`src/rtl/serial_multiplier.sv`:
```
// ============================================================================
// serial_multiplier : 32x32 radix-2 shift-add multiplier with optional 64-bit
// accumulate. Option macro: EARLY_TERM_EN (early MULT exit). Rev 1.0
// ============================================================================
`default_nettype none

`ifndef WordWidth
`define WordWidth 32
`endif

module serial_multiplier (
  input  logic                  clock,
  input  logic                  reset,
  input  logic                  in_Start,
  input  logic                  in_Signed,
  input  logic                  in_Accumulate,
  input  logic [`WordWidth-1:0] in_OperandA,
  input  logic [`WordWidth-1:0] in_OperandB,
  input  logic [`WordWidth-1:0] in_AccHi,
  input  logic [`WordWidth-1:0] in_AccLo,
  output logic                  out_Busy,
  output logic                  out_Valid,
  output logic [`WordWidth-1:0] out_ResultHi,
  output logic [`WordWidth-1:0] out_ResultLo
);

  localparam int W  = `WordWidth;
  localparam int CW = $clog2(W);

  typedef enum logic [2:0] {
    S_IDLE  = 3'd0,
    S_PREP  = 3'd1,
    S_MULT  = 3'd2,
    S_FIXUP = 3'd3,
    S_ACC   = 3'd4
  } state_t;

  state_t           r_state;
  state_t           w_next;
  logic [W-1:0]     r_a;
  logic [W-1:0]     r_mplier;
  logic [2*W-1:0]   r_mcand;
  logic [2*W-1:0]   r_prod;
  logic [2*W-1:0]   r_acc;
  logic [CW-1:0]    r_count;
  logic             r_signed;
  logic             r_accen;
  logic             r_neg;
  logic [W-1:0]     w_mag_a;
  logic [W-1:0]     w_mag_b;
  logic [2*W-1:0]   w_sum;
  logic             w_mult_done;

  assign w_mag_a = (r_signed && r_a[W-1])      ? (~r_a + 1'b1)      : r_a;
  assign w_mag_b = (r_signed && r_mplier[W-1]) ? (~r_mplier + 1'b1) : r_mplier;
  assign w_sum   = r_prod + (r_accen ? r_acc : '0);

`ifdef EARLY_TERM_EN
  // Stop once no set multiplier bits remain beyond the one consumed this cycle.
  assign w_mult_done = (r_count == CW'(W-1)) || (r_mplier[W-1:1] == '0);
`else
  assign w_mult_done = (r_count == CW'(W-1));
`endif

  always_ff @(posedge clock or posedge reset) begin
    if (reset) begin
      r_state <= S_IDLE;
    end else begin
      r_state <= w_next;
    end
  end

  always_comb begin
    w_next   = r_state;
    out_Busy = (r_state != S_IDLE);
    case (r_state)
      S_IDLE:  if (in_Start) w_next = S_PREP;
      S_PREP:  w_next = S_MULT;
      S_MULT:  if (w_mult_done) w_next = S_FIXUP;
      S_FIXUP: w_next = S_ACC;
      S_ACC:   w_next = S_IDLE;
      default: w_next = S_IDLE;
    endcase
  end

  always_ff @(posedge clock or posedge reset) begin
    if (reset) begin
      r_a          <= '0;
      r_mplier     <= '0;
      r_mcand      <= '0;
      r_prod       <= '0;
      r_acc        <= '0;
      r_count      <= '0;
      r_signed     <= 1'b0;
      r_accen      <= 1'b0;
      r_neg        <= 1'b0;
      out_Valid    <= 1'b0;
      out_ResultHi <= '0;
      out_ResultLo <= '0;
    end else begin
      out_Valid <= 1'b0;
      case (r_state)
        S_IDLE: begin
          if (in_Start) begin
            r_a      <= in_OperandA;
            r_mplier <= in_OperandB;
            r_acc    <= {in_AccHi, in_AccLo};
            r_signed <= in_Signed;
            r_accen  <= in_Accumulate;
          end
        end
        S_PREP: begin
          // Magnitudes only; the most negative value maps to itself as unsigned.
          r_mcand  <= {{W{1'b0}}, w_mag_a};
          r_mplier <= w_mag_b;
          r_neg    <= r_signed & (r_a[W-1] ^ r_mplier[W-1]);
          r_prod   <= '0;
          r_count  <= '0;
        end
        S_MULT: begin
          if (r_mplier[0]) r_prod <= r_prod + r_mcand;
          r_mcand  <= r_mcand << 1;
          r_mplier <= r_mplier >> 1;
          r_count  <= r_count + 1'b1;
        end
        S_FIXUP: begin
          if (r_neg) r_prod <= ~r_prod + 1'b1;
        end
        S_ACC: begin
          out_ResultHi <= w_sum[2*W-1:W];
          out_ResultLo <= w_sum[W-1:0];
          out_Valid    <= 1'b1;
        end
        default: ;
      endcase
    end
  end

endmodule

`default_nettype wire

```
`config.mk`:
```
export PLATFORM = ihp-sg13g2
export DESIGN_NAME = serial_multiplier
export DESIGN_NICKNAME = d
export VERILOG_FILES = /design/src/rtl/serial_multiplier.sv
export SDC_FILE = /design/constraint.sdc
export NUM_CORES = 1
export LEC_CHECK = 0
export BUFFER_PORTS_ARGS = -buffer_cell sg13g2_buf_4
export CORE_ASPECT_RATIO = 1.1
export CORE_MARGIN = 20
export CORE_UTILIZATION = 56
export DETAILED_ROUTE_END_ITERATION = 6
export PLACE_DENSITY = 0.85
export SLEW_MARGIN = 0
export SYNTH_ARGS = -nofsm -noshare
export SYNTH_HDL_FRONTEND = slang
export SYNTH_SLANG_ARGS = --single-unit
export TNS_END_PERCENT = 100
```
`constraint.sdc`:
```
create_clock -name clock -period 11.9 [get_ports clock]
set_clock_uncertainty 0.1 [all_clocks]
set_input_delay 0.595 -clock clock [delete_from_list [all_inputs] [get_ports clock]]
set_output_delay 0.595 -clock clock [all_outputs]
set_load 0.01 [all_outputs]
```
`ihp-sg13g2_excerpts/config.mk`:
```
# Some lines of ihp-sg13g2/config.mk
# The design's config.mk overrides what is set with ?=.
export DONT_USE_CELLS += \
sg13g2_lgcp_1 \
sg13g2_sighold \
sg13g2_slgcp_1 \
sg13g2_dfrbp_2
export IO_PLACER_V ?= Metal2
export IO_PLACER_H ?= Metal3
export CORE_MARGIN ?= 17.5
export PLACE_DENSITY ?= 0.65
export MIN_ROUTING_LAYER    ?= Metal2
export MAX_ROUTING_LAYER    ?= Metal5
```
`ihp-sg13g2_excerpts/tech.lef`:
```
# Some lines of ihp-sg13g2/lef/sg13g2_tech.lef
LAYER Metal1
  TYPE ROUTING ;
  DIRECTION HORIZONTAL ;
  PITCH 0.42 ;
  WIDTH 0.16 ;
END Metal1
LAYER Metal2
  TYPE ROUTING ;
  DIRECTION VERTICAL ;
  PITCH 0.48 ;
  WIDTH 0.20 ;
END Metal2
LAYER Metal3
  TYPE ROUTING ;
  DIRECTION HORIZONTAL ;
  PITCH 0.42 ;
  WIDTH 0.20 ;
END Metal3
LAYER Metal4
  TYPE ROUTING ;
  DIRECTION VERTICAL ;
  PITCH 0.48 ;
  WIDTH 0.20 ;
END Metal4
LAYER Metal5
  TYPE ROUTING ;
  DIRECTION HORIZONTAL ;
  PITCH 0.42 ;
  WIDTH 0.20 ;
END Metal5
# Some lines of ihp-sg13g2/lef/sg13g2_stdcell.lef
SITE CoreSite
  CLASS CORE ;
  SIZE 0.48 BY 3.78 ;
END CoreSite
```
`ihp-sg13g2_excerpts/setRC.tcl`:
```
# Some lines of ihp-sg13g2/setRC.tcl
# Resistance in kohm and capacitance in pF, per um of wire. Final timing uses extracted values instead.
set_layer_rc -layer Metal2 -resistance 2.53519E-03 -capacitance 1.69121E-04
set_layer_rc -layer Metal3 -resistance 1.54329E-03 -capacitance 1.82832E-04
set_layer_rc -layer Metal4 -resistance 6.31424E-04 -capacitance 1.66454E-04
set_layer_rc -layer Metal5 -resistance 6.84051E-04 -capacitance 8.57431E-05
set_wire_rc -signal -resistance 2.07259E-03 -capacitance 1.73072E-04
set_wire_rc -clock -resistance 2.48603E-03 -capacitance 1.44812E-04
```
`ihp-sg13g2_excerpts/cells.lib`:
```
/* An excerpt, not the whole library; the values are those that the flow read. It holds, for a
   selection of cell families, the type with the most instances after synthesis of the first run.
   Some cells of the worst setup path after layout of the first run are included. Some of that
   path's arcs have their delay table, with only the index points near the path's slews and loads.
   Where several tables fit an arc's edges, the slowest sets its delay; tables that set no delay on
   this path are left out. Other cells, attributes and tables are omitted. */
/* ihp-sg13g2/lib/sg13g2_stdcell_typ_1p20V_25C.lib */
library (sg13g2_stdcell_typ_1p20V_25C) {
  delay_model : table_lookup;
  capacitive_load_unit (1,pf);
  leakage_power_unit : "1pW";
  time_unit : "1ns";
  voltage_unit : "1V";
  input_threshold_pct_fall : 50;
  input_threshold_pct_rise : 50;
  nom_temperature : 25;
  nom_voltage : 1.2;
  output_threshold_pct_fall : 50;
  output_threshold_pct_rise : 50;
  slew_lower_threshold_pct_fall : 20;
  slew_lower_threshold_pct_rise : 20;
  slew_upper_threshold_pct_fall : 80;
  slew_upper_threshold_pct_rise : 80;
  operating_conditions (sg13g2_stdcell_typ_1p20V_25C) {
    process : 1;
    temperature : 25;
    voltage : 1.2;
  }
  lu_table_template (TIMING_DELAY_7x7ds1) {
    variable_1 : input_net_transition;
    variable_2 : total_output_net_capacitance;
  }
  cell (sg13g2_and3_1) {
    area : 12.7008;
    pin (X) {
      direction : "output";
      function : "(A*B*C)";
      max_capacitance : 0.3;
      timing () {
        related_pin : "A";
        timing_sense : positive_unate;
        timing_type : combinational;
        cell_rise (TIMING_DELAY_7x7ds1) {
          index_1 ("0.0966, 0.174, 0.3294");
          index_2 ("0.001, 0.0234");
          values ( \
            "0.1217, 0.197818", \
            "0.144849, 0.222502", \
            "0.178454, 0.258423" \
          );
        }
      }
    }
    pin (A) {
      direction : "input";
      capacitance : 0.00253572;
    }
    pin (B) {
      direction : "input";
      capacitance : 0.00251441;
    }
    pin (C) {
      direction : "input";
      capacitance : 0.00252248;
    }
  }
  cell (sg13g2_buf_1) {
    area : 7.2576;
    cell_leakage_power : 110.317;
    pin (X) {
      direction : "output";
      function : "A";
      max_capacitance : 0.3;
      timing () {
        related_pin : "A";
        timing_sense : positive_unate;
        timing_type : combinational;
        cell_rise (TIMING_DELAY_7x7ds1) {
          index_1 ("0.0186, 0.0966, 0.174, 0.3294");
          index_2 ("0.001, 0.0234, 0.039, 0.0648, 0.108");
          values ( \
            "0.0497009, 0.115315, 0.158891, 0.230819, 0.350969", \
            "0.0829743, 0.149228, 0.192875, 0.26469, 0.385024", \
            "0.103788, 0.170779, 0.214343, 0.286279, 0.406452", \
            "0.132908, 0.202704, 0.246186, 0.317797, 0.437829" \
          );
        }
      }
    }
    pin (A) {
      direction : "input";
      capacitance : 0.00226339;
    }
  }
  cell (sg13g2_dfrbpq_1) {
    area : 48.9888;
    cell_leakage_power : 510.516;
    pin (Q) {
      direction : "output";
      function : "IQ";
      max_capacitance : 0.3;
      timing () {
        related_pin : "CLK";
        timing_sense : non_unate;
        timing_type : rising_edge;
        cell_rise (TIMING_DELAY_7x7ds1) {
          index_1 ("0.0186, 0.0966");
          index_2 ("0.001, 0.0234, 0.039");
          values ( \
            "0.156312, 0.221556, 0.264872", \
            "0.193883, 0.259702, 0.303134" \
          );
        }
      }
    }
    pin (CLK) {
      direction : "input";
      capacitance : 0.00276968;
    }
    pin (D) {
      direction : "input";
      capacitance : 0.00141962;
    }
    pin (RESET_B) {
      direction : "input";
      capacitance : 0.00508666;
    }
    ff (IQ,IQN) {
      clear : "RESET_B'";
      clocked_on : "CLK";
      next_state : "D";
    }
  }
  cell (sg13g2_nand2_1) {
    area : 7.2576;
    cell_leakage_power : 81.2456;
    pin (Y) {
      direction : "output";
      function : "!(A*B)";
      max_capacitance : 0.3;
    }
    pin (A) {
      direction : "input";
      capacitance : 0.00288593;
    }
    pin (B) {
      direction : "input";
      capacitance : 0.00297812;
    }
  }
  cell (sg13g2_nor3_1) {
    area : 9.072;
    pin (Y) {
      direction : "output";
      function : "!(A+B+C)";
      max_capacitance : 0.3;
      timing () {
        related_pin : "B";
        timing_sense : negative_unate;
        timing_type : combinational;
        cell_rise (TIMING_DELAY_7x7ds1) {
          index_1 ("0.174, 0.3294");
          index_2 ("0.001, 0.0234");
          values ( \
            "0.112423, 0.325133", \
            "0.133441, 0.375226" \
          );
        }
      }
    }
    pin (A) {
      direction : "input";
      capacitance : 0.00301098;
    }
    pin (B) {
      direction : "input";
      capacitance : 0.00302226;
    }
    pin (C) {
      direction : "input";
      capacitance : 0.00289876;
    }
  }
  cell (sg13g2_o21ai_1) {
    area : 9.072;
    cell_leakage_power : 126.64;
    pin (Y) {
      direction : "output";
      function : "!((A1+A2)*B1)";
      max_capacitance : 0.3;
      timing () {
        related_pin : "A1";
        timing_sense : negative_unate;
        timing_type : combinational;
        cell_fall (TIMING_DELAY_7x7ds1) {
          index_1 ("0.0966, 0.174, 0.3294");
          index_2 ("0.001, 0.0234");
          values ( \
            "0.0732122, 0.176555", \
            "0.089886, 0.206298", \
            "0.11147, 0.254549" \
          );
        }
      }
    }
    pin (A1) {
      direction : "input";
      capacitance : 0.00337155;
    }
    pin (A2) {
      direction : "input";
      capacitance : 0.0033406;
    }
    pin (B1) {
      direction : "input";
      capacitance : 0.00320963;
    }
  }
  cell (sg13g2_xnor2_1) {
    area : 14.5152;
    pin (Y) {
      direction : "output";
      function : "!(A^B)";
      max_capacitance : 0.3;
      timing () {
        related_pin : "A";
        timing_sense : positive_unate;
        timing_type : combinational;
        when : "B";
        cell_fall (TIMING_DELAY_7x7ds1) {
          index_1 ("0.0186, 0.0966");
          index_2 ("0.001, 0.0234");
          values ( \
            "0.071193, 0.16795", \
            "0.106734, 0.203694" \
          );
        }
      }
    }
    pin (A) {
      direction : "input";
      capacitance : 0.00562179;
    }
    pin (B) {
      direction : "input";
      capacitance : 0.00508831;
    }
  }
}
```
# Use of the excerpt's cells after synthesis of the first run
# synth_cell_usage
cell	count	total_area_um2
o21ai_1	491	4454.4
buf_1	380	2757.9
dfrbpq_1	332	16264.3
nand2_1	304	2206.3
xnor2_1	184	2670.8
nor3_1	136	1233.8
and3_1	12	152.4
types not in the excerpt (27)	1738	17804.9
total	3577	47544.8

# Slew, load and delay along the final worst setup path of the first run
# Extracted parasitics: loads include the wires, and delays are computed at the effective capacitance, not at the whole load.
# layout_path_start
kind	flip-flop to flip-flop
launch_clock_arrival_ns	0.2773
# layout_path_arcs
cell	pins	edge_in_out	input_wire_delay_ns	input_transition_ns	fanout	output_load_pF	arc_delay_ns
dfrbpq_1	CLK->Q	rise->rise	0.0000	0.0242	2	0.0086	0.1813
buf_1	A->X	rise->rise	0.0001	0.0449	8	0.0311	0.1480
buf_1	A->X	rise->rise	0.0003	0.1323	8	0.0300	0.1774
buf_1	A->X	rise->rise	0.0002	0.1282	5	0.0231	0.1570
buf_1	A->X	rise->rise	0.0004	0.1013	8	0.0328	0.1764
buf_1	A->X	rise->rise	0.0006	0.1393	8	0.0393	0.2047
buf_1	A->X	rise->rise	0.0012	0.1656	7	0.0302	0.1871
buf_1	A->X	rise->rise	0.0009	0.1297	8	0.0306	0.1784
buf_1	A->X	rise->rise	0.0002	0.1308	8	0.0362	0.1944
buf_1	A->X	rise->rise	0.0005	0.1534	8	0.0447	0.2241
buf_1	A->X	rise->rise	0.0009	0.1872	8	0.0283	0.1869
buf_1	A->X	rise->rise	0.0004	0.1219	8	0.0344	0.1866
buf_1	A->X	rise->rise	0.0007	0.1459	8	0.0339	0.1920
buf_1	A->X	rise->rise	0.0007	0.1443	8	0.0391	0.2059
and3_1	A->X	rise->rise	0.0003	0.1647	1	0.0044	0.1539
a221oi_1	C1->Y	rise->fall	0.0000	0.0403	1	0.0045	0.0412
a21oi_1	B1->Y	fall->rise	0.0000	0.0957	3	0.0177	0.1767
a21oi_1	A2->Y	rise->fall	0.0003	0.1728	1	0.0037	0.1053
nor2_1	B->Y	fall->rise	0.0000	0.0592	1	0.0041	0.0666
a221oi_1	C1->Y	rise->fall	0.0000	0.0581	4	0.0188	0.0873
nor3_1	B->Y	fall->rise	0.0004	0.2079	3	0.0203	0.3053
o21ai_1	A1->Y	rise->fall	0.0004	0.2922	1	0.0075	0.1458
xnor2_1	A->Y	fall->fall	0.0001	0.0920	1	0.0071	0.1311
o21ai_1	A2->Y	fall->rise	0.0001	0.0668	1	0.0080	0.1268
# layout_capture
arrival_ns	4.2265
required_time_ns	11.9389
path_slack_ns	7.7124

==> results of run 1 <==
state kept, by name, summed over array words and instances, names as in the netlist:
register / cells
r_acc: 64
r_mcand: 64
r_prod: 64
out_ResultHi: 32
out_ResultLo: 32
r_a: 32
r_mplier: 32
r_count: 5
r_state: 3
out_Valid: 1
r_accen: 1
r_neg: 1
r_signed: 1
final cells by class:
type,instances,area [um^2],area share (%)
flip-flops and latches,332,16300,31.4
repair buffers,563,5520,10.7
clock buffers,57,2590,4.99
inverters,151,822,1.59
clock inverters,1,10.9,0.0210
multi-input cells,2608,26600,51.3
worst max-delay path by stage:
stage,from,cells past startpoint,end
2_1_floorplan,reset,1,out_ResultHi[0]$_DFFE_PP0P_
3_3_place_gp,r_accen$_DFFE_PP0P_,25,out_ResultHi[31]$_DFFE_PP0P_
3_5_place_dp,r_accen$_DFFE_PP0P_,25,out_ResultHi[31]$_DFFE_PP0P_
4_1_cts,r_accen$_DFFE_PP0P_,23,out_ResultHi[30]$_DFFE_PP0P_
5_1_grt,r_accen$_DFFE_PP0P_,23,out_ResultHi[30]$_DFFE_PP0P_
6_report,r_accen$_DFFE_PP0P_,23,out_ResultHi[30]$_DFFE_PP0P_
worst min-delay path: stages (launching register included):
cell      delay, ns
dfrbpq_1       0.17
nand2_1        0.04
o21ai_1        0.04
power by group through the flow:
stage | Combinational, mW | Sequential [mW] | Clock, mW
CTS | 2.62 | 2.53 | 1.05
detailed placement | 2.60 | 2.54 | 0
floorplan | 2.26 | 2.30 | 0
finish | 2.65 | 2.53 | 1.04
global placement | 2.54 | 2.53 | 0
global route | 2.93 | 2.59 | 1.09
metrics by stage:
| stage | area (um^2) | utilization (%) |
|---|---|---|
| 2_1_floorplan | 47600 | - |
| 3_3_place_gp | 49200 | 58.6 |
| 3_5_place_dp | 49200 | 58.6 |
| 4_1_cts | 51800 | 61.7 |
| 5_1_grt | 51800 | 61.7 |
| 6_report | 51800 | 61.7 |
metal layers:
layer   track usage (%)  up-vias
Metal3             18.4      975
Metal1                -    12674
Metal5                0        -
Metal2             26.5    11210
Metal4            0.368       11
layout by cell type (no fill, tap or decap):
master	netlist	layout
a21oi_1	195	195
xor2_1	90	90
nand2b_1	56	56
and2_1	68	68
and4_1	7	7
or3_1	16	16
o21ai_1	491	491
a22oi_1	186	186
buf_1	380	365
a221oi_1	79	79
dfrbpq_1	332	332
or2_1	53	53
nor3_2	5	5
nor4_2	7	7
nor2b_1	93	93
mux2_1	106	106
nor3_1	136	136
nand3_1	86	86
buf_4	18	198
nor2_1	286	286
nand3b_1	14	14
nor4_1	28	28
inv_1	151	151
nand4_1	22	22
buf_16	0	57
a21o_1	63	63
nand2b_2	2	2
xnor2_1	184	184
nand2_1	304	304
and3_1	12	12
or4_1	17	17
inv_4	0	1
mux2_2	1	1
nand2_2	1	1
kinds of logic (layout without fill, tap and decap cells):
family                    Yosys count  after routing  synth area share, %
and+or+nand+nor                  1213           1213                 22.0
buffers and inverters             637            772                 9.94
AOI/OAI and AO/OA                1014           1014                 21.4
DFF                               332            332                 34.2
muxes                             107            107                 4.09
xor gates and xnor gates          274            274                 8.37
==> impl_metrics.env, run 1 <==
export IMPL_rsz0062_at_grt="no"
export IMPL_max_cap_violations=0
export IMPL_ys_ff_latch=332
export IMPL_crit_required_ns=11.94
export IMPL_fin_setup_tns_ns=0
export IMPL_whs_path_depth=2
export IMPL_ys_flop_type="dfrbpq_1"
export IMPL_antenna_left=0
export IMPL_dr_wl_metal3_um=44100
export IMPL_die_area_mm2=0.110
export IMPL_max_freq_mhz=239
export IMPL_intPower_mw=3.98
export IMPL_hold_viol=0
export IMPL_cp_slowest_cell="nor3_1"
export IMPL_initialDrtViolationCount=1797
export IMPL_wl_metal4_um=5580
export IMPL_fp_row_count=80
export IMPL_ctsResizeCount=0
export IMPL_clock_latency_ns=0.29
export IMPL_postSynthCellCount=3577
export IMPL_yosysTopAreaCellShare_pct=34.2
export IMPL_grt_max_degree=9
export IMPL_hold_end="out_ResultHi[9]$_DFFE_PP0P_"
export IMPL_highest_layer="Metal5"
export IMPL_ys_warnings_count=1
export IMPL_synth_distinct_cells=34
export IMPL_cts_tree="built"
export IMPL_cp_cell_sequence="buf_1, buf_1, buf_1, buf_1, buf_1, buf_1, buf_1, buf_1, buf_1, buf_1, buf_1, buf_1, buf_1, and3_1, a221oi_1, a21oi_1, a21oi_1, nor2_1, a221oi_1, nor3_1, o21ai_1, xnor2_1, o21ai_1"
export IMPL_path_clk_slew_ns=0.02
export IMPL_globalRouteOverflowTotal=0
export IMPL_via_per_inst=6.70
export IMPL_routedWlPerCell_um=25.9
export IMPL_synth_common_cells="o21ai_1, buf_1, dfrbpq_1"
export IMPL_pwr_share_comb_pct=42.5
export IMPL_antenna_found_initial=0
export IMPL_cts_setup_buffers=0
export IMPL_pre_cts_ws_ns=7.86
export IMPL_nFillCells=4387
export IMPL_critical_path_class="flip-flop to flip-flop"
export IMPL_finalCritPeriodShare_pct=35.2
export IMPL_yosysTopAreaCell="dfrbpq_1"
export IMPL_layout_drive_gt1_share_pct=7.33
export IMPL_finalMaxSlewViolations=0
export IMPL_reg2reg_depth=23
export IMPL_diodes=0
export IMPL_port_buffers=198
export IMPL_wl_metal2_um=46300
export IMPL_hp_class="flip-flop to flip-flop"
export IMPL_drc_errors=0
export IMPL_min_from="out_ResultHi[9]$_DFFE_PP0P_"
export IMPL_timing_rr_end="out_ResultHi[30]$_DFFE_PP0P_"
export IMPL_grt_usage_pct=11.1
export IMPL_final_cell_count_no_fill=3712
export IMPL_ir_worst_vdd_uv=3020
export IMPL_pwr_share_clk_pct=16.8
export IMPL_min_period_ns=4.19
export IMPL_place_hpwl_um=75700
export IMPL_grt_first_pass_wirelength_um=153000
export IMPL_worstMarginPinSlew_ns=0.584
export IMPL_drt_pass1_iterations=5
export IMPL_gp_congestion=0.525
export IMPL_path_max_fanout=8
export IMPL_syn_area_per_cell_um2=13.3
export IMPL_drv_fanout=0
export IMPL_cp_data_arrival_time_ns=4.23
export IMPL_power_mw=6.23
export IMPL_ys_top_cells_by_area="dfrbpq_1, o21ai_1, buf_1, xnor2_1, nand2_1"
export IMPL_core_mm2=0.0839
export IMPL_yosysMostFrequentCell="o21ai_1"
export IMPL_tap_cells=0
export IMPL_ff2ff_setup_slack_ns=7.71
export IMPL_die_y_um=346
export IMPL_p_sw_share_pct=36.1
export IMPL_fin_ws_ns=7.71
export IMPL_clock_sinks=332
export IMPL_cts_hold_fix_buffers=0
export IMPL_route_vias_total=24870
export IMPL_initial_utilization_pct=56.7
export IMPL_cp_common_cell="buf_1"
export IMPL_post_place_cells=3654
export IMPL_io_pins=199
export IMPL_grt_pass1_vias=24277
export IMPL_syn_cell_area_mm2=0.0476
export IMPL_outcome="finished, final reports clean"
export IMPL_root_buffer="buf_16"
export IMPL_max_slew_margin_pct=76.7
export IMPL_critical_path_top_delay_family="buffers and inverters"
export IMPL_hold_slack_ns=0.184
export IMPL_slowest_delay_ns=0.31
export IMPL_cts_path_max_buffers=3
export IMPL_routed_wirelength_um=96100
export IMPL_setup_violations=0
export IMPL_area_growth_pct=8.86
export IMPL_die_w_um=318
export IMPL_critPathBufInv=13
export IMPL_netSwitchingPower_mw=2.25
export IMPL_htreeDepth=3
export IMPL_synth_fp_nets=3710
export IMPL_r2r_start="r_accen$_DFFE_PP0P_"
export IMPL_p_leak_nw=2320
export IMPL_worstSetupEndpointType="flip-flop"
export IMPL_p_per_area_mw_per_mm2=120
export IMPL_cts_buffers=51
export IMPL_yosysSeqAreaShare_pct=34.2
export IMPL_crit_path_start_kind="flip-flop"
export IMPL_nets=3840
export IMPL_power_frac_seq_pct=40.7
(Power assumes the default switching activity.)
==> inputs of run 2 (changes only) <==
--- a/config.mk
+++ b/config.mk
@@ -10,7 +10,7 @@
 export CORE_MARGIN = 20
 export CORE_UTILIZATION = 56
 export DETAILED_ROUTE_END_ITERATION = 6
-export PLACE_DENSITY = 0.85
+export PLACE_DENSITY = 0.88
 export SLEW_MARGIN = 0
 export SYNTH_ARGS = -nofsm -noshare
 export SYNTH_HDL_FRONTEND = slang
==> constraint.sdc (replaced) <==
create_clock -name clock -period 3.6 [get_ports clock]
set_clock_uncertainty 0.1 [all_clocks]
set_input_delay 0.18 -clock clock [delete_from_list [all_inputs] [get_ports clock]]
set_output_delay 0.18 -clock clock [all_outputs]
set_load 0.01 [all_outputs]
==> run 2 against run 1 <==
Critical endpoint is now out_ResultHi[29]$_DFFE_PP0P_. Maximum frequency is 29% higher. Highest routed layer unchanged. Sequential share of layout area is 1.0 points lower. Sequential power grew to 3.3 times the previous value. Setup slack worse by 7.4 ns. Power grew to 3.3 times the previous value. Clock-buffer cell count stayed put. Core utilization is 2.1 points higher. Critical path type unchanged.
==> impl_metrics.env, run 2 (synthesis gave the netlist of run 1 again) <==
export IMPL_wl_metal2_um=48600
export IMPL_routed_wirelength_um=101000
export IMPL_p_per_area_mw_per_mm2=388
export IMPL_gr_usage_metal4_pct=0.775
export IMPL_max_slew_margin_pct=80.4
export IMPL_path_max_fanout=8
export IMPL_critPathBufInv=9
export IMPL_finalMaxSlewViolations=0
export IMPL_wl_metal4_um=7080
export IMPL_cts_path_max_buffers=3
export IMPL_die_area_mm2=0.110
export IMPL_initialDrtViolationCount=1863
export IMPL_initial_utilization_pct=56.7
export IMPL_hold_slack_ns=0.0497
export IMPL_route_vias_total=25860
export IMPL_cts_buffers=51
export IMPL_antenna_found_initial=0
export IMPL_grt_usage_pct=11.6
export IMPL_top_usage_layer="Metal2"
export IMPL_drt_pass1_iterations=6
export IMPL_dr_wl_metal3_um=44800
export IMPL_rsz0062_at_grt="no"
export IMPL_antenna_left=0
export IMPL_worstMarginPinSlew_ns=0.491
export IMPL_fp_row_count=80
export IMPL_cts_tree="built"
export IMPL_grt_max_degree=9
export IMPL_clock_sinks=332
export IMPL_cp_data_arrival_time_ns=3.30
export IMPL_grt_pass1_vias=24629
export IMPL_worstSetupEndpointType="flip-flop"
export IMPL_reg_largest_list="r_acc x64, r_mcand x64, r_prod x64"
export IMPL_layout_drive_gt1_share_pct=7.26
export IMPL_die_y_um=346
export IMPL_layout_commonest_cell="o21ai_1"
export IMPL_clock_latency_ns=0.29
export IMPL_hold_viol=0
export IMPL_grt_first_pass_wirelength_um=159000
export IMPL_path_clk_slew_ns=0.03
export IMPL_final_cell_mix="o21ai_1, buf_1, dfrbpq_1"
export IMPL_core_mm2=0.0839
export IMPL_root_buffer="buf_16"
export IMPL_cp_cell_sequence="buf_1, buf_1, buf_1, buf_1, buf_1, buf_1, buf_1, buf_1, buf_1, nand2_1, xnor2_1, nor2_1, nand2_1, o21ai_1, a22oi_1, o21ai_1, xor2_1, o21ai_1"
export IMPL_tap_cells=0
export IMPL_diodes=0
export IMPL_max_freq_mhz=309
export IMPL_gp_congestion=0.533
export IMPL_critical_path_class="flip-flop to flip-flop"
export IMPL_cp_slowest_cell="dfrbpq_1"
export IMPL_outcome="finished, final reports clean"
export IMPL_setup_violations=0
export IMPL_grtUsagemetal3_pct=18.3
export IMPL_die_w_um=318
export IMPL_ir_worst_vdd_uv=8440
export IMPL_hp_class="input pin to flip-flop"
export IMPL_drv_fanout=0
export IMPL_max_cap_violations=0
export IMPL_routedWlPerCell_um=26.3
export IMPL_place_hpwl_um=76800
export IMPL_ctsResizeCount=0
export IMPL_metal2_usage_pct=28.4
export IMPL_cp_common_cell="buf_1"
export IMPL_crit_required_ns=3.66
export IMPL_critical_path_top_delay_family="buffers and inverters"
export IMPL_crit_path_start_kind="flip-flop"
export IMPL_p_leak_nw=2260
export IMPL_via_per_inst=6.75
export IMPL_nets=3958
export IMPL_globalRouteOverflowTotal=0
export IMPL_cts_setup_buffers=0
export IMPL_min_period_ns=3.24
export IMPL_fin_setup_tns_ns=0
export IMPL_power_mw=20.8
export IMPL_port_buffers=198
export IMPL_slowest_delay_ns=0.24
export IMPL_finalCritPeriodShare_pct=90.0
export IMPL_cts_hold_fix_buffers=100
export IMPL_htreeDepth=3
export IMPL_area_growth_pct=12.6
export IMPL_drc_errors=0
export IMPL_final_core_util_pct=63.8
export IMPL_io_pins=199
-- run 2: cell count changes in the layout (fill, tap and decap cells not counted), sizes merged --
cell | before | now
buf | 620 | 638
dlygate4sd3 | 0 | 100
-- run 2: metrics by stage --
stage / cells / instance area, um^2 / setup slack, ns
floorplan: 3577 / 47600 / 0.289
global placement: 3672 / 49300 / 0.509
detailed placement: 3672 / 49300 / 0.441
CTS: 3830 / 53500 / 0.386
global route: 3830 / 53500 / 0.0642
finish: 3830 / 53500 / 0.360
-- run 2: final timing paths --
kind	endpoint	start	slack (ns)	cells past startpoint
worst min-delay path	r_mplier[20]$_DFFE_PP0P_	in_OperandB[20]	0.05	3
worst max-delay path	out_ResultHi[29]$_DFFE_PP0P_	r_accen$_DFFE_PP0P_	0.36	18
max in group asynchronous	r_acc[7]$_DFFE_PP0P_	reset	2.28	6
min in group asynchronous	r_mplier[15]$_DFFE_PP0P_	reset	0.12	2
worst max register to register	out_ResultHi[29]$_DFFE_PP0P_	r_accen$_DFFE_PP0P_	0.36	18
worst min register to register	out_ResultHi[9]$_DFFE_PP0P_	out_ResultHi[9]$_DFFE_PP0P_	0.18	2
-- run 2: worst register-to-register path, stage delays in order (launching register included) --
cell and delay (ns):
dfrbpq_1 0.24, buf_1 0.21, buf_1 0.20, buf_1 0.17, buf_1 0.17, buf_1 0.21, buf_1 0.20, buf_1 0.20
buf_1 0.19, buf_1 0.19, nand2_1 0.09, xnor2_1 0.15, nor2_1 0.15, nand2_1 0.08, o21ai_1 0.10, a22oi_1 0.12
o21ai_1 0.15, xor2_1 0.13, o21ai_1 0.06
-- run 2: per-layer routing --
metal,up-vias,part of all wire (%)
Metal4,22,7.0
Metal3,1190,45
Metal5,-,0.12
Metal2,11713,48
Metal1,12935,-
-- run 2: cell type report --
| type | count | area (um^2) |
|---|---|---|
| Multi-Input combinational cell | 2608 | 26600 |
| Timing Repair Buffer | 681 | 7300 |
| Sequential cell | 332 | 16300 |
| Clock inverter | 1 | 10.9 |
| Clock buffer | 57 | 2590 |
| Fill cell | 4201 | 30400 |
| Inverter | 151 | 824 |
-- run 2: power breakdown --
group | internal (mW) | switching, mW | total (mW)
combinational | 3.77 | 5.14 | 8.91
sequential | 7.16 | 1.24 | 8.40
clock | 2.30 | 1.15 | 3.45
